$ cat config.mk
export PLATFORM = ihp-sg13g2
export DESIGN_NAME = matrix_pixel_fetch
export DESIGN_NICKNAME = d
export VERILOG_FILES = /design/src/rtl/matrix_pkg.sv /design/src/rtl/pixel_bit_select.sv /design/src/rtl/matrix_pixel_fetch.sv
export SDC_FILE = /design/constraint.sdc
export NUM_CORES = 1
export LEC_CHECK = 0
export BUFFER_PORTS_ARGS = -buffer_cell sg13g2_buf_2
export CAP_MARGIN = 25
export CORE_MARGIN = 18
export CORE_UTILIZATION = 50
export DETAILED_ROUTE_END_ITERATION = 12
export HOLD_SLACK_MARGIN = 0.06
export PLACE_DENSITY = 0.82
export SLEW_MARGIN = 30
export SYNTH_ARGS = -nofsm -noshare
export SYNTH_HDL_FRONTEND = slang
export SYNTH_SLANG_ARGS = --single-unit
$ cat constraint.sdc
create_clock -name clk_in -period 1.17 [get_ports clk_in]
set_input_delay 0.117 -clock clk_in [delete_from_list [all_inputs] [get_ports clk_in]]
set_output_delay 0.117 -clock clk_in [all_outputs]
set_load 0.02 [all_outputs]
$ cat src/rtl/matrix_pkg.sv
// Shared constants for the LED-matrix pixel fetch path: geometry, RAM word
// layout and the display-buffer swap state encoding.
package matrix_pkg;

  localparam int COLUMNS   = 64;
  localparam int SCAN_ROWS = 16;
  localparam int BPC       = 6;

  // RAM word: {top R, top G, top B, bottom R, bottom G, bottom B}, R in MSBs.
  localparam int TOP_R_LSB = 5 * BPC;
  localparam int TOP_G_LSB = 4 * BPC;
  localparam int TOP_B_LSB = 3 * BPC;
  localparam int BOT_R_LSB = 2 * BPC;
  localparam int BOT_G_LSB = 1 * BPC;
  localparam int BOT_B_LSB = 0;

  typedef enum logic [0:0] {
    SWAP_IDLE    = 1'b0,
    SWAP_PENDING = 1'b1
  } swap_state_t;

endpackage

$ cat src/rtl/pixel_bit_select.sv
// Stage 3: per-channel bit-plane extraction from one RAM word, registered.
// A mask that is not one-hot forces both halves dark but still flags a pixel.
module pixel_bit_select #(
  parameter int BPC = 6
) (
  input  logic             clk_i,
  input  logic             reset_i,
  input  logic             valid_i,
  input  logic [BPC-1:0]   mask_i,
  input  logic [6*BPC-1:0] word_i,
  output logic [2:0]       rgb_top_o,
  output logic [2:0]       rgb_bottom_o,
  output logic             pixel_valid_o
);

  logic       onehot;
  logic [5:0] hit;
  logic [2:0] rgb_top_q, rgb_bottom_q;
  logic       pixel_valid_q;

  always_comb begin
    onehot = (mask_i != '0) && ((mask_i & (mask_i - BPC'(1))) == '0);
    hit    = '0;
    for (int i = 0; i < 6; i++) begin
      hit[i] = |(word_i[i*BPC +: BPC] & mask_i) & onehot;
    end
  end

  // Colour bits hold their last value between valid pixels.
  always_ff @(posedge clk_i) begin
    if (reset_i) begin
      rgb_top_q     <= '0;
      rgb_bottom_q  <= '0;
      pixel_valid_q <= 1'b0;
    end else begin
      pixel_valid_q <= valid_i;
      if (valid_i) begin
        rgb_top_q    <= hit[5:3];
        rgb_bottom_q <= hit[2:0];
      end
    end
  end

  assign rgb_top_o     = rgb_top_q;
  assign rgb_bottom_o  = rgb_bottom_q;
  assign pixel_valid_o = pixel_valid_q;

endmodule

$ cat src/rtl/matrix_pixel_fetch.sv
// Fetches scan pixels from an external double-buffered framebuffer and emits one
// bit-plane bit per channel. Flow: every load_strobe cycle is one pixel, no back-pressure.
module matrix_pixel_fetch #(
  parameter int COLUMNS   = matrix_pkg::COLUMNS,
  parameter int SCAN_ROWS = matrix_pkg::SCAN_ROWS,
  parameter int BPC       = matrix_pkg::BPC
) (
  input  logic                                       clk_in,
  input  logic                                       reset,
  input  logic                                       load_strobe,
  input  logic [$clog2(COLUMNS)-1:0]                 column_address,
  input  logic [$clog2(SCAN_ROWS)-1:0]               row_address,
  input  logic [BPC-1:0]                             brightness_mask,
  input  logic                                       swap_req,
  output logic                                       swap_ack,
  output logic [$clog2(SCAN_ROWS)+$clog2(COLUMNS):0] ram_addr,
  output logic                                       ram_rd_en,
  input  logic [6*BPC-1:0]                           ram_rd_data,
  output logic [2:0]                                 rgb_top,
  output logic [2:0]                                 rgb_bottom,
  output logic                                       pixel_valid,
  output logic                                       swap_state_dbg
);
  import matrix_pkg::*;

  localparam int COL_W  = $clog2(COLUMNS);
  localparam int ROW_W  = $clog2(SCAN_ROWS);
  localparam int ADDR_W = ROW_W + COL_W + 1;
  localparam logic [COL_W-1:0] LAST_COL = COL_W'(COLUMNS - 1);

  swap_state_t       state_q, state_d;
  logic              buf_sel_q, buf_sel_d;
  logic              swap_req_q;
  logic              swap_ack_q, swap_ack_d;
  logic              frame_start, req_rise;
  logic              ram_rd_en_q;
  logic [ADDR_W-1:0] ram_addr_q, ram_addr_d;
  logic [BPC-1:0]    mask1_q, mask1_d, mask2_q;
  logic              s2_valid_q;

  assign frame_start = load_strobe && (row_address == '0) &&
                       (column_address == LAST_COL) && brightness_mask[BPC-1];
  assign req_rise    = swap_req && !swap_req_q;

  always_comb begin
    state_d    = state_q;
    buf_sel_d  = buf_sel_q;
    swap_ack_d = 1'b0;
    case (state_q)
      SWAP_IDLE: begin
        if (req_rise) state_d = SWAP_PENDING;
      end
      SWAP_PENDING: begin
        if (frame_start) begin
          state_d    = SWAP_IDLE;
          buf_sel_d  = ~buf_sel_q;
          swap_ack_d = 1'b1;
        end
      end
      default: state_d = SWAP_IDLE;
    endcase
  end

  // Address uses the post-flip buffer so the frame-start pixel already reads the new frame.
  always_comb begin
    ram_addr_d = ram_addr_q;
    mask1_d    = mask1_q;
    if (load_strobe) begin
      ram_addr_d = {buf_sel_d, row_address, column_address};
      mask1_d    = brightness_mask;
    end
  end

  always_ff @(posedge clk_in) begin
    if (reset) begin
      state_q     <= SWAP_IDLE;
      buf_sel_q   <= 1'b0;
      swap_req_q  <= 1'b0;
      swap_ack_q  <= 1'b0;
      ram_rd_en_q <= 1'b0;
      ram_addr_q  <= '0;
      mask1_q     <= '0;
      mask2_q     <= '0;
      s2_valid_q  <= 1'b0;
    end else begin
      state_q     <= state_d;
      buf_sel_q   <= buf_sel_d;
      swap_req_q  <= swap_req;
      swap_ack_q  <= swap_ack_d;
      ram_rd_en_q <= load_strobe;
      ram_addr_q  <= ram_addr_d;
      mask1_q     <= mask1_d;
      mask2_q     <= mask1_q;
      s2_valid_q  <= ram_rd_en_q;
    end
  end

  // RAM data is present while s2_valid_q is high and is captured by stage 3.
  pixel_bit_select #(.BPC(BPC)) u_bit_select (
    .clk_i         (clk_in),
    .reset_i       (reset),
    .valid_i       (s2_valid_q),
    .mask_i        (mask2_q),
    .word_i        (ram_rd_data),
    .rgb_top_o     (rgb_top),
    .rgb_bottom_o  (rgb_bottom),
    .pixel_valid_o (pixel_valid)
  );

  assign swap_ack       = swap_ack_q;
  assign ram_addr       = ram_addr_q;
  assign ram_rd_en      = ram_rd_en_q;
  assign swap_state_dbg = state_q;

endmodule

$ cat ihp-sg13g2_excerpts/config.mk
# Some lines of ihp-sg13g2/config.mk
# The design's config.mk overrides what is set with ?=.
export DONT_USE_CELLS += \
sg13g2_lgcp_1 \
sg13g2_sighold \
sg13g2_slgcp_1 \
sg13g2_dfrbp_2
export MIN_ROUTING_LAYER    ?= Metal2
export MAX_ROUTING_LAYER    ?= Metal5
$ cat ihp-sg13g2_excerpts/tech.lef
# Some lines of ihp-sg13g2/lef/sg13g2_tech.lef
LAYER Metal1
  TYPE ROUTING ;
  DIRECTION HORIZONTAL ;
  PITCH 0.42 ;
  WIDTH 0.16 ;
END Metal1
LAYER Metal2
  TYPE ROUTING ;
  DIRECTION VERTICAL ;
  PITCH 0.48 ;
  WIDTH 0.20 ;
END Metal2
LAYER Metal3
  TYPE ROUTING ;
  DIRECTION HORIZONTAL ;
  PITCH 0.42 ;
  WIDTH 0.20 ;
END Metal3
LAYER Metal4
  TYPE ROUTING ;
  DIRECTION VERTICAL ;
  PITCH 0.48 ;
  WIDTH 0.20 ;
END Metal4
LAYER Metal5
  TYPE ROUTING ;
  DIRECTION HORIZONTAL ;
  PITCH 0.42 ;
  WIDTH 0.20 ;
END Metal5
# Some lines of ihp-sg13g2/lef/sg13g2_stdcell.lef
SITE CoreSite
  CLASS CORE ;
  SIZE 0.48 BY 3.78 ;
END CoreSite
$ cat ihp-sg13g2_excerpts/setRC.tcl
# Some lines of ihp-sg13g2/setRC.tcl
# Resistance in kohm and capacitance in pF, per um of wire. Final timing uses extracted values instead.
set_layer_rc -layer Metal2 -resistance 2.53519E-03 -capacitance 1.69121E-04
set_layer_rc -layer Metal3 -resistance 1.54329E-03 -capacitance 1.82832E-04
set_layer_rc -layer Metal4 -resistance 6.31424E-04 -capacitance 1.66454E-04
set_layer_rc -layer Metal5 -resistance 6.84051E-04 -capacitance 8.57431E-05
set_wire_rc -signal -resistance 2.07259E-03 -capacitance 1.73072E-04
set_wire_rc -clock -resistance 2.48603E-03 -capacitance 1.44812E-04
$ cat ihp-sg13g2_excerpts/cells.lib
/* Parts of the Liberty data used for synthesis and timing (excerpt, values as in the source). It
   holds, for a selection of cell families, the type with the most total area after synthesis of run
   1. Some cells of the worst setup path after synthesis of run 1 are included. Some of that path's
   arcs have their delay table, with only the index points near the path's slews and loads.
   Everything else is left out. */
/* ihp-sg13g2/lib/sg13g2_stdcell_typ_1p20V_25C.lib */
library (sg13g2_stdcell_typ_1p20V_25C) {
  delay_model : table_lookup;
  capacitive_load_unit (1,pf);
  leakage_power_unit : "1pW";
  time_unit : "1ns";
  voltage_unit : "1V";
  input_threshold_pct_fall : 50;
  input_threshold_pct_rise : 50;
  nom_temperature : 25;
  nom_voltage : 1.2;
  output_threshold_pct_fall : 50;
  output_threshold_pct_rise : 50;
  slew_lower_threshold_pct_fall : 20;
  slew_lower_threshold_pct_rise : 20;
  slew_upper_threshold_pct_fall : 80;
  slew_upper_threshold_pct_rise : 80;
  operating_conditions (sg13g2_stdcell_typ_1p20V_25C) {
    process : 1;
    temperature : 25;
    voltage : 1.2;
  }
  lu_table_template (TIMING_DELAY_7x7ds1) {
    variable_1 : input_net_transition;
    variable_2 : total_output_net_capacitance;
  }
  cell (sg13g2_a21oi_1) {
    area : 9.072;
    pin (Y) {
      direction : "output";
      function : "!((A1*A2)+B1)";
      max_capacitance : 0.3;
      timing () {
        related_pin : "A2";
        timing_sense : negative_unate;
        timing_type : combinational;
        cell_fall (TIMING_DELAY_7x7ds1) {
          index_1 ("0.174, 0.3294");
          index_2 ("0.001, 0.0234, 0.039");
          values ( \
            "0.0914559, 0.207923, 0.275062", \
            "0.117786, 0.261257, 0.336195" \
          );
        }
      }
    }
    pin (A1) {
      direction : "input";
      capacitance : 0.00301392;
      rise_capacitance : 0.00298592;
      fall_capacitance : 0.00304192;
    }
    pin (A2) {
      direction : "input";
      capacitance : 0.00304949;
      rise_capacitance : 0.00309582;
      fall_capacitance : 0.00300316;
    }
    pin (B1) {
      direction : "input";
      capacitance : 0.00287829;
      rise_capacitance : 0.0029488;
      fall_capacitance : 0.00280779;
    }
  }
  cell (sg13g2_a22oi_1) {
    area : 10.8486;
    cell_leakage_power : 138.865;
    pin (Y) {
      direction : "output";
      function : "!((A1*A2)+(B1*B2))";
      max_capacitance : 0.3;
    }
    pin (A1) {
      direction : "input";
      capacitance : 0.00310361;
      rise_capacitance : 0.00308057;
      fall_capacitance : 0.00312665;
    }
    pin (A2) {
      direction : "input";
      capacitance : 0.00309569;
      rise_capacitance : 0.00314706;
      fall_capacitance : 0.00304433;
    }
    pin (B1) {
      direction : "input";
      capacitance : 0.00303787;
      rise_capacitance : 0.00317505;
      fall_capacitance : 0.0029007;
    }
    pin (B2) {
      direction : "input";
      capacitance : 0.00301539;
      rise_capacitance : 0.00307879;
      fall_capacitance : 0.002952;
    }
  }
  cell (sg13g2_dfrbpq_1) {
    area : 48.9888;
    cell_leakage_power : 510.516;
    pin (Q) {
      direction : "output";
      function : "IQ";
      max_capacitance : 0.3;
      timing () {
        related_pin : "CLK";
        timing_sense : non_unate;
        timing_type : rising_edge;
        cell_rise (TIMING_DELAY_7x7ds1) {
          index_1 ("0.0186, 0.0966");
          index_2 ("0.0234, 0.039, 0.0648");
          values ( \
            "0.221556, 0.264872, 0.336742", \
            "0.259702, 0.303134, 0.374646" \
          );
        }
      }
    }
    pin (CLK) {
      direction : "input";
      capacitance : 0.00276968;
      rise_capacitance : 0.00296935;
      fall_capacitance : 0.00253673;
    }
    pin (D) {
      direction : "input";
      capacitance : 0.00141962;
      rise_capacitance : 0.00140953;
      fall_capacitance : 0.00142972;
    }
    pin (RESET_B) {
      direction : "input";
      capacitance : 0.00508666;
      rise_capacitance : 0.00509659;
      fall_capacitance : 0.00507838;
    }
    ff (IQ,IQN) {
      clear : "RESET_B'";
      clocked_on : "CLK";
      next_state : "D";
    }
  }
  cell (sg13g2_nand2b_1) {
    area : 9.072;
    cell_leakage_power : 128.618;
    pin (Y) {
      direction : "output";
      function : "!(!A_N*B)";
      max_capacitance : 0.3;
    }
    pin (A_N) {
      direction : "input";
      capacitance : 0.00224218;
      rise_capacitance : 0.0022721;
      fall_capacitance : 0.00221226;
    }
    pin (B) {
      direction : "input";
      capacitance : 0.00302537;
      rise_capacitance : 0.00314371;
      fall_capacitance : 0.00290704;
    }
  }
  cell (sg13g2_nand3b_1) {
    area : 12.7008;
    pin (Y) {
      direction : "output";
      function : "!(!A_N*B*C)";
      max_capacitance : 0.3;
      timing () {
        related_pin : "C";
        timing_sense : negative_unate;
        timing_type : combinational;
        cell_fall (TIMING_DELAY_7x7ds1) {
          index_1 ("0.0186, 0.0966, 0.174, 0.3294");
          index_2 ("0.001, 0.0234");
          values ( \
            "0.0602347, 0.196311", \
            "0.0852217, 0.226951", \
            "0.10193, 0.253028", \
            "0.125252, 0.297875" \
          );
        }
      }
    }
    pin (A_N) {
      direction : "input";
      capacitance : 0.00222256;
      rise_capacitance : 0.00225252;
      fall_capacitance : 0.00219259;
    }
    pin (B) {
      direction : "input";
      capacitance : 0.00297309;
      rise_capacitance : 0.00307879;
      fall_capacitance : 0.00286738;
    }
    pin (C) {
      direction : "input";
      capacitance : 0.00298984;
      rise_capacitance : 0.00311115;
      fall_capacitance : 0.00286853;
    }
  }
  cell (sg13g2_nor2b_1) {
    area : 9.072;
    cell_leakage_power : 130.258;
    pin (Y) {
      direction : "output";
      function : "!(A+!B_N)";
      max_capacitance : 0.3;
    }
    pin (A) {
      direction : "input";
      capacitance : 0.00292348;
      rise_capacitance : 0.00299738;
      fall_capacitance : 0.00284958;
    }
    pin (B_N) {
      direction : "input";
      capacitance : 0.00226593;
      rise_capacitance : 0.00229613;
      fall_capacitance : 0.00223574;
    }
  }
  cell (sg13g2_nor4_1) {
    area : 10.8864;
    pin (Y) {
      direction : "output";
      function : "!(A+B+C+D)";
      max_capacitance : 0.3;
      timing () {
        related_pin : "B";
        timing_sense : negative_unate;
        timing_type : combinational;
        cell_rise (TIMING_DELAY_7x7ds1) {
          index_1 ("0.0186, 0.0966");
          index_2 ("0.001, 0.0234");
          values ( \
            "0.110973, 0.377816", \
            "0.136035, 0.404107" \
          );
        }
      }
      timing () {
        related_pin : "D";
        timing_sense : negative_unate;
        timing_type : combinational;
        cell_rise (TIMING_DELAY_7x7ds1) {
          index_1 ("0.0186, 0.0966");
          index_2 ("0.001, 0.0234");
          values ( \
            "0.0712824, 0.340684", \
            "0.0957404, 0.36616" \
          );
        }
      }
    }
    pin (A) {
      direction : "input";
      capacitance : 0.00298675;
      rise_capacitance : 0.0029524;
      fall_capacitance : 0.00302109;
    }
    pin (B) {
      direction : "input";
      capacitance : 0.003003;
      rise_capacitance : 0.00299387;
      fall_capacitance : 0.00301212;
    }
    pin (C) {
      direction : "input";
      capacitance : 0.00297233;
      rise_capacitance : 0.00298617;
      fall_capacitance : 0.00295848;
    }
    pin (D) {
      direction : "input";
      capacitance : 0.00283259;
      rise_capacitance : 0.00292446;
      fall_capacitance : 0.00274073;
    }
  }
}
== Cells and area after synthesis of run 1, for the excerpt's cell types ==
Instances and area
  dfrbpq_1: number 36, area 1763.6 um^2
  nand2b_1: number 22, area 199.6 um^2
  a22oi_1: number 18, area 195.3 um^2
  a21oi_1: number 19, area 172.4 um^2
  nor2b_1: number 15, area 136.1 um^2
  nor4_1: number 6, area 65.3 um^2
  nand3b_1: number 1, area 12.7 um^2
  other types (18): number 68, area 682.2 um^2
  total: number 185, area 3227.1 um^2

== Worst setup path after synthesis of run 1, arc by arc ==
No wires, ideal clock.
Launch
  path kind: register to register
  clock arrival at the launching flip-flop: 0.0000 ns
Arcs
  dfrbpq_1: timing arc CLK->Q, transitions rise->rise, slew at the input 0.0000 ns, fanout 3, output load 0.0260 pF, arc delay 0.2198 ns, output arrival 0.2198 ns
  nand3b_1: timing arc C->Y, transitions rise->fall, slew at the input 0.1137 ns, fanout 2, output load 0.0050 pF, arc delay 0.1147 ns, output arrival 0.3345 ns
  nor4_1: timing arc D->Y, transitions fall->rise, slew at the input 0.0744 ns, fanout 4, output load 0.0118 pF, arc delay 0.2190 ns, output arrival 0.5535 ns
  a21oi_1: timing arc A2->Y, transitions rise->fall, slew at the input 0.2580 ns, fanout 1, output load 0.0030 pF, arc delay 0.1175 ns, output arrival 0.6710 ns
  nor4_1: timing arc B->Y, transitions fall->rise, slew at the input 0.0676 ns, fanout 1, output load 0.0014 pF, arc delay 0.1316 ns, output arrival 0.8026 ns
At the end point
  data arrival time: 0.8026 ns
  data required time: 1.0316 ns
  setup slack: 0.2290 ns

==> results of run 1 <==
state kept, by name, indices dropped and copies added, names as in the netlist:
register,count
s2_valid_q,1
swap_ack,1
mask1_q,6
swap_req_q,1
u_bit_select.rgb_top_o,3
u_bit_select.pixel_valid_o,1
ram_addr,11
mask2_q,6
u_bit_select.rgb_bottom_o,3
ram_rd_en,1
buf_sel_q,1
swap_state_dbg,1
where the power goes:
group          internal [mW]  switching, mW  total, mW
Clock                  0.292          0.274      0.566
Sequential              1.71         0.0213       1.74
Combinational          0.128          0.117      0.245
Total                   2.13          0.413       2.55
layout make-up:
type / count / area share [%]
clock buffers: 9 / 2.95
tie cells: 36 / 5.90
clock inverters: 4 / 0.492
inverters: 3 / 0.369
repair buffers: 98 / 20.2
multi-input cells: 133 / 30.2
flip-flops and latches: 36 / 39.9
kinds of logic after synthesis:
logic type / Yosys count / synth area share [%]
buffers and inverters: 15 / 3.99
AO/OA/AOI/OAI: 45 / 14.8
other: 1 / 0.225
AND/OR/NAND/NOR: 87 / 25.9
XOR/XNOR: 1 / 0.450
flip-flops: 36 / 54.6
worst paths after layout:
kind	endpoint	slack (ns)	from
hold / removal	ram_addr[4]$_SDFFE_PP0P_	0.08	column_address[4]
hold reg to reg	mask2_q[2]$_SDFF_PP0_	0.27	mask1_q[2]$_SDFFE_PP0P_
setup / recovery	u_bit_select.rgb_top_o[2]$_SDFFE_PP0P_	0.03	mask2_q[5]$_SDFF_PP0_
setup reg to reg	u_bit_select.rgb_top_o[2]$_SDFFE_PP0P_	0.03	mask2_q[5]$_SDFF_PP0_
what timing repair did:
| item | in CTS | in global routing |
|---|---|---|
| hold buffers | 1 | 4 |
| endpoints found under the setup margin | 0 | 4 |
| endpoints found under the hold margin | 1 | 4 |
| resized for setup | 0 | 2 |
metal layers:
metal	track usage (%)	wire length, um	up-vias
Metal5	0	0	-
Metal4	0.0349	238	0
Metal3	11.2	3090	45
Metal2	18.0	3720	756
Metal1	-	-	924
critical path, stage by stage (launching register included):
cell      delay (ns)
dfrbpq_1        0.25
or2_2           0.19
nor4_1          0.23
nor4_2          0.15
a221oi_1        0.17
cell usage after synthesis (all sizes together) (2+ instances only):
master / n / area share (%)
nand2b: 22 / 6.2
inv: 3 / 0.51
a22oi: 18 / 6.1
a21oi: 19 / 5.3
a221oi: 7 / 3.1
and4: 8 / 3.6
nor2b: 15 / 4.2
nand2: 24 / 5.4
nor4: 8 / 3.4
and2: 2 / 0.56
dfrbpq: 36 / 55
buf: 12 / 3.5
nor2: 2 / 0.45
==> flow_metrics.tcl, run 1 <==
set metrics [dict create \
    grt_max_degree 9 \
    hold_ws_ns 0.0826 \
    wl_um 7050 \
    grt_pass1_vias 1744 \
    portBuffers 76 \
    multi_input_area_um2 1340 \
    drt_iter0_drc 109 \
    vias 1725 \
    first_pass_iters 4 \
    fp.dieW_um 116 \
    maxSlewViolCount 0 \
    synth_area_um2 3230 \
    n_antenna_cell 0 \
    min_period_over_period_pct 97.2 \
    grt_usage_pct 7.09 \
    min_path_type "input pin to register" \
    clkLatencyLatePin_ns 0.22 \
    path_clk_slew_ns 0.04 \
    seq_area_frac_synth_pct 54.6 \
    overflow 0 \
    start_kind "register" \
    drcViolationCount 0 \
    seqCellArea_um2 1770 \
    peakVddDrop_uv 2700 \
    mostFrequentLayoutCell "buf_2" \
    dp_hpwl_um 5590 \
    synthCells 185 \
    drv_fanout 0 \
    ys_ff_latch 36 \
    required_ns 1.24 \
    ys.flop_type "dfrbpq_1" \
    place_congestion 0.556 \
    yosysWarnings 1 \
    clock_tree.htree_level_count 3 \
    cts_tree "built" \
    crit_type "register to register" \
    postCtsSetupRepairBufs 0 \
    drive_above_1_share_pct 28.2 \
    postSynthAreaPerCell_um2 17.4 \
    nNetsFinal 373 \
    end_kind "register" \
    antenna_found_initial 0 \
    netlist-cell-type-count 25 \
    arrival_ns 1.21 \
    fp-row-count 21 \
    hold_viol 0 \
    dpl_cell_area_um2 4180 \
    setup_viol 0 \
    whs_path_depth 3 \
    vias_per_cell 5.41 \
    max-cap-violations 0 \
    preCtsSetupSlack_ns 0.0918 \
    ios 77 \
    rr_worst_depth 4 \
    die_area_um2 13500 \
    drt-wirelength-per-cell_um 22.1 \
    cts.sinks 36 \
    instances_no_fill 319 \
    numCtsBuffers 9 \
    grt_first_pass_wirelength_um 10700 \
    finalClockSkew_ns 0.00411 \
    maxSlewHeadroom_pct 87.9 \
    total_power_mw 2.55 \
    coreArea_um2 6330 \
    fin_area_um2 4430 \
    num_tap_cells 0 \
    final_util_pct 70.0 \
    cts_root_buf "buf_4" \
    clock_path_buffers 2 \
    mostFrequentLayoutCells "buf_2 (76), tiehi (36), dfrbpq_1 (35)" \
    max_freq_ghz 0.879 \
    fin_tns_setup_ns 0 \
    powerDensity_nw_per_um2 575 \
    antenna_left 0 \
    worstPathMaxFanout 8 \
    fill_cells 320 \
    dp_cells 301 \
    status "finished clean" \
    worst_slew_pin_slew_ns 0.304 \
    fin_crit_ns 1.14 \
    fin_ws_ns 0.0330 \
    syn_to_final_growth_pct 37.2 \
    leakagePower_nw 141 \
    die_height_um 116 \
    start_util_pct 51.0 \
]
No activity file was read; power rests on OpenSTA's default activity.
==> run 2, diff against run 1 <==
--- a/config.mk
+++ b/config.mk
@@ -11,7 +11,7 @@
 export CORE_UTILIZATION = 50
 export DETAILED_ROUTE_END_ITERATION = 12
 export HOLD_SLACK_MARGIN = 0.06
-export PLACE_DENSITY = 0.82
+export PLACE_DENSITY_LB_ADDON = 0.1
 export SLEW_MARGIN = 30
 export SYNTH_ARGS = -nofsm -noshare
 export SYNTH_HDL_FRONTEND = slang
==> run 2 against run 1 <==
Effect of this change: critical path depth is 1 higher; worst setup slack better by 0.037 ns; sequential share of layout area is 0.090 points higher; register-to-register slack better by 0.04 ns; hold slack worse by 0.0057 ns; power hardly changed; global-route usage hardly changed; critical path type unchanged.
==> flow_metrics.tcl, run 2 (synthesis results as in run 1) <==
set metrics [dict create \
    drt_iter0_drc 70 \
    max_freq_ghz 0.909 \
    first_pass_iters 4 \
    clock_tree.htree_level_count 3 \
    clock_path_buffers 2 \
    status "finished clean" \
    fp.dieW_um 116 \
    powerDensity_nw_per_um2 577 \
    required_ns 1.25 \
    path_clk_slew_ns 0.04 \
    num_tap_cells 0 \
    cts.sinks 36 \
    worst_slew_pin_slew_ns 0.411 \
    finalClockSkew_ns 0.00249 \
    drt-wirelength-per-cell_um 21.7 \
    whs_path_depth 3 \
    grt_usage_pct 7.13 \
    peakVddDrop_uv 3710 \
    max-cap-violations 0 \
    p_switching_mw 0.407 \
    grt_max_degree 9 \
    wl_um 6860 \
    die_height_um 116 \
    cts_tree "built" \
    power_frac_comb_pct 9.9 \
    die_area_um2 13500 \
    largest_register_ffs 11 \
    nNetsFinal 370 \
    min_period_over_period_pct 94.0 \
    vias 1664 \
    crit_type "register to register" \
    overflow 0 \
    maxSlewHeadroom_pct 83.6 \
    coreArea_um2 6330 \
    antenna_left 0 \
    fp-row-count 21 \
    p_int_mw 2.14 \
    r2r_start "mask2_q[5]$_SDFF_PP0_" \
    arrival_ns 1.18 \
    numCtsBuffers 9 \
    clkLatencyLatePin_ns 0.22 \
    start_kind "register" \
    min_to "mask1_q[3]$_SDFFE_PP0P_" \
    fin_crit_ns 1.10 \
    rr_worst_depth 5 \
    final_util_pct 69.8 \
    worstPathMaxFanout 8 \
    dp_hpwl_um 5680 \
    place_congestion 0.589 \
    drcViolationCount 0 \
    critPathLaunch "mask2_q[5]$_SDFF_PP0_" \
    syn_to_final_growth_pct 36.8 \
    grt_first_pass_wirelength_um 10900 \
    hold_viol 0 \
    setup_viol 0 \
    pwr-share-seq_pct 68.1 \
    portBuffers 76 \
    drive_above_1_share_pct 28.5 \
    clkPwrFrac_pct 22.0 \
    end_kind "register" \
    swShare_pct 16.0 \
    rr_endpoint "u_bit_select.rgb_top_o[0]$_SDFFE_PP0P_" \
    min_path_type "input pin to register" \
    hold_ws_ns 0.0769 \
    mostFrequentLayoutCell "buf_2" \
    mostFrequentLayoutCells "buf_2 (76), dfrbpq_1 (36), tiehi (36)" \
    leakagePower_nw 142 \
    maxSlewViolCount 0 \
    vias_per_cell 5.27 \
    cts_root_buf "buf_4" \
    fin_tns_setup_ns 0 \
    drv_fanout 0 \
    grt_pass1_vias 1764 \
    rrSetupSlack_ns 0.07 \
    ios 77 \
    worstHoldStart "brightness_mask[3]" \
    start_util_pct 51.0 \
    n_antenna_cell 0 \
    antenna_found_initial 0 \
]
run 2: cell type report:
| type | count | area, um2 |
|---|---|---|
| tie cells | 36 | 261 |
| flip-flops and latches | 36 | 1760 |
| clock inverters | 4 | 21.8 |
| clock buffers | 9 | 131 |
| repair buffers | 95 | 889 |
| multi-input cells | 133 | 1330 |
| fillers | 331 | 1910 |
| inverters | 3 | 16.3 |
run 2: timing repair:
action / 4_1_cts / 5_1_grt
setup endpoints to repair: 0 / 6
setup buffers: 0 / 1
hold buffers: 1 / 4
gates resized for setup: 0 / 1
hold endpoints to repair: 2 / 4
run 2: routing by layer:
| layer | vias up | wire [um] | GRT usage [%] | part of all wire [%] |
|---|---|---|---|---|
| Metal5 | - | 0 | 0 | 0 |
| Metal4 | 0 | 88 | 0 | 1.3 |
| Metal3 | 20 | 3260 | 12.2 | 47 |
| Metal2 | 722 | 3520 | 16.9 | 51 |
| Metal1 | 922 | - | - | - |
run 2: how the worst max path moves through the flow:
stage	end	slack, ns	cells after the start
3_5_place_dp	u_bit_select.rgb_bottom_o[2]$_SDFFE_PP0P_	0.09	4
6_report	u_bit_select.rgb_top_o[0]$_SDFFE_PP0P_	0.07	5
2_1_floorplan	ram_addr[10]$_SDFFE_PP0P_	0.23	4
5_1_grt	u_bit_select.rgb_top_o[1]$_SDFFE_PP0P_	-0.0003	5
4_1_cts	u_bit_select.rgb_top_o[0]$_SDFFE_PP0P_	0.07	6
3_3_place_gp	u_bit_select.rgb_bottom_o[2]$_SDFFE_PP0P_	0.13	4
run 2: power groups by stage:
stage | clock (mW) | combinational [mW] | sequential [mW]
after floorplan | 0 | 0.115 | 1.76
final | 0.560 | 0.253 | 1.73
after CTS | 0.581 | 0.233 | 1.73
after global routing | 0.637 | 0.279 | 1.74
after global placement | 0 | 0.226 | 1.75
after detailed placement | 0 | 0.230 | 1.75
run 2: metrics by stage:
| stage | instances | total power [mW] | setup slack (ns) | instance area, um2 |
|---|---|---|---|---|
| after floorplan | 220 | 1.87 | 0.229 | 3480 |
| after global placement | 297 | 1.98 | 0.132 | 4150 |
| after detailed placement | 297 | 1.98 | 0.0940 | 4150 |
| after CTS | 311 | 2.55 | 0.0678 | 4320 |
| after global routing | 316 | 2.65 | -0.000252 | 4410 |
| final | 316 | 2.55 | 0.0697 | 4410 |
run 2: worst max-delay path, cell delays in order (launching register included):
cell      delay, ns
dfrbpq_1       0.25
or2_2          0.19
nor4_1         0.19
nor4_2         0.10
buf_8          0.10
a221oi_1       0.13
==> run 3, diff against run 2 <==
--- a/config.mk
+++ b/config.mk
@@ -7,8 +7,10 @@
 export LEC_CHECK = 0
 export BUFFER_PORTS_ARGS = -buffer_cell sg13g2_buf_2
 export CAP_MARGIN = 25
-export CORE_MARGIN = 18
-export CORE_UTILIZATION = 50
+export CELL_PAD_IN_SITES_DETAIL_PLACEMENT = 1
+export CELL_PAD_IN_SITES_GLOBAL_PLACEMENT = 1
+export CORE_MARGIN = 24
+export CORE_UTILIZATION = 38
 export DETAILED_ROUTE_END_ITERATION = 12
 export HOLD_SLACK_MARGIN = 0.06
 export PLACE_DENSITY_LB_ADDON = 0.1
==> constraint.sdc (replaced) <==
create_clock -name clk_in -period 1.17 [get_ports clk_in]
set_input_delay 0.0585 -clock clk_in [delete_from_list [all_inputs] [get_ports clk_in]]
set_output_delay 0.0585 -clock clk_in [all_outputs]
set_load 0.02 [all_outputs]
==> run 3 against run 2 <==
Effect of this change: largest power group unchanged; die area rose by 45%; global-route usage decreased by 0.93 points; cell area rose by 4.8%; clock skew up 0.0016 ns; non-clock buffer count up 14; clock power rose by 3%; via count is 5.3% higher; final cell count is 4.4% higher; sequential cell count did not move; critical path depth is the same; core utilization decreased by 12 points; maximum frequency rose by 0.49%.
==> flow_metrics.tcl, run 3 (synthesis results as in run 1) <==
set metrics [dict create \
    mostFrequentLayoutCell "buf_2" \
    rsz0062_at_grt "no" \
    dp_hpwl_um 7070 \
    peakVddDrop_uv 3600 \
    required_ns 1.25 \
    vias 1753 \
    cp.depth 5 \
    max_freq_ghz 0.913 \
    cts_root_buf "buf_4" \
    max-cap-violations 0 \
    start_kind "register" \
    die_height_um 140 \
    numCtsBuffers 9 \
    leakagePower_nw 204 \
    final_util_pct 57.7 \
    finalClockSkew_ns 0.00407 \
    n_antenna_cell 0 \
    worstPathMaxFanout 8 \
    min_period_over_period_pct 93.6 \
    num_tap_cells 0 \
    rrSetupSlack_ns 0.08 \
    drcViolationCount 0 \
    hold_ws_ns 0.0724 \
    overflow 0 \
    fin_crit_ns 1.09 \
    nNetsFinal 384 \
    cts-resized-gates 0 \
    min_path_type "input pin to register" \
    cts_tree "built" \
    status "finished clean" \
    syn_to_final_growth_pct 43.3 \
    rr_endpoint "u_bit_select.rgb_bottom_o[1]$_SDFFE_PP0P_" \
    drt_iter0_drc 89 \
    crit_family "simple AND/OR/NAND/NOR gates" \
    maxSlewHeadroom_pct 87.4 \
    clock_path_buffers 2 \
    grt_first_pass_wirelength_um 13200 \
    place_congestion 0.626 \
    cpPeakStageDelay_ns 0.25 \
    path_clk_slew_ns 0.04 \
    clkLatencyLatePin_ns 0.22 \
    antenna_left 0 \
    powerDensity_nw_per_um2 562 \
    ios 77 \
    cts.sinks 36 \
    drt-wirelength-per-cell_um 26.5 \
    vias_per_cell 5.31 \
    setup_viol 0 \
    cp-endpoint "u_bit_select.rgb_bottom_o[1]$_SDFFE_PP0P_" \
    crit_type "register to register" \
    wl_um 8740 \
    fp.dieW_um 140 \
    drv_fanout 0 \
    grt_usage_pct 6.20 \
    arrival_ns 1.18 \
    rr_worst_depth 5 \
    largest_register_ffs 11 \
    start_util_pct 40.3 \
    grt_pass1_vias 1956 \
    worst_slew_pin_slew_ns 0.317 \
    hold_viol 0 \
    fp-row-count 23 \
    clock_tree.htree_level_count 3 \
    crit_chain "or2_2 -> nor4_1 -> nor4_2 -> buf_8 -> a221oi_1" \
    critPathLaunch "mask2_q[4]$_SDFF_PP0_" \
    mostFrequentLayoutCells "buf_2 (78), dfrbpq_1 (36), tiehi (36)" \
    r2r_start "mask2_q[4]$_SDFF_PP0_" \
    fin_tns_setup_ns 0 \
    coreArea_um2 8010 \
    maxSlewViolCount 0 \
    end_kind "register" \
    die_area_um2 19600 \
    first_pass_iters 4 \
    crit_slowest_cell "dfrbpq_1" \
    grt_max_degree 9 \
    drive_above_1_share_pct 27.6 \
    antenna_found_initial 0 \
    cp.buffers_inverters 1 \
    portBuffers 76 \
]
run 3: area by class of cell:
type                            count  area (um2)
Tie cell                           36         261
Multi-Input combinational cell    133        1330
Inverter                            3        16.3
Timing Repair Buffer              109        1100
Sequential cell                    36        1760
Fill cell                         563        3390
Clock buffer                        9         131
Clock inverter                      4        21.8
run 3: what timing repair did:
action / CTS / global route
setup buffers: 0 / 3
endpoints found under the hold margin: 19 / 0
setup endpoints to repair: 0 / 4
hold buffers: 17 / 0
run 3: worst min path at each step:
stage	from	endpoint	slack [ns]	depth (start not counted)
6_report	load_strobe	ram_addr[10]$_SDFFE_PP0P_	0.07	3
5_1_grt	load_strobe	ram_addr[10]$_SDFFE_PP0P_	0.09	3
4_1_cts	load_strobe	ram_addr[10]$_SDFFE_PP0P_	0.07	3
3_5_place_dp	swap_req	swap_req_q$_SDFF_PP0_	0.22	2
3_3_place_gp	swap_req	swap_req_q$_SDFF_PP0_	0.22	2
2_1_floorplan	swap_req	swap_req_q$_SDFF_PP0_	0.15	1
run 3: layer usage:
metal   track usage, %  wire length (um)  part of all wire (%)  vias to the layer above
Metal3            10.9              4330                    50                       11
Metal5               0                 0                     0                        -
Metal4               0               100                   1.1                        0
Metal2            14.3              4310                    49                      793
Metal1               -                 -                     -                      949
run 3: worst reg2reg max path: stages (launching register included):
cell and delay, ns:
dfrbpq_1 0.25, or2_2 0.19, nor4_1 0.20, nor4_2 0.08, buf_8 0.10, a221oi_1 0.14
run 3: metrics by stage:
| step | worst slack [ns] | std cells | power [mW] | instance area [um2] |
|---|---|---|---|---|
| final | 0.0751 | 330 | 2.60 | 4620 |
| after global routing | 0.0214 | 330 | 2.70 | 4620 |
| after CTS | 0.0783 | 327 | 2.61 | 4580 |
| after detailed placement | 0.0912 | 297 | 1.99 | 4150 |
| after global placement | 0.118 | 297 | 1.99 | 4150 |
| after floorplan | 0.229 | 220 | 1.87 | 3480 |
run 3: power by group:
part / internal, mW / switching [mW] / total (mW)
Sequential: 1.71 / 0.0195 / 1.73
Combinational: 0.157 / 0.130 / 0.286
Clock: 0.292 / 0.286 / 0.578
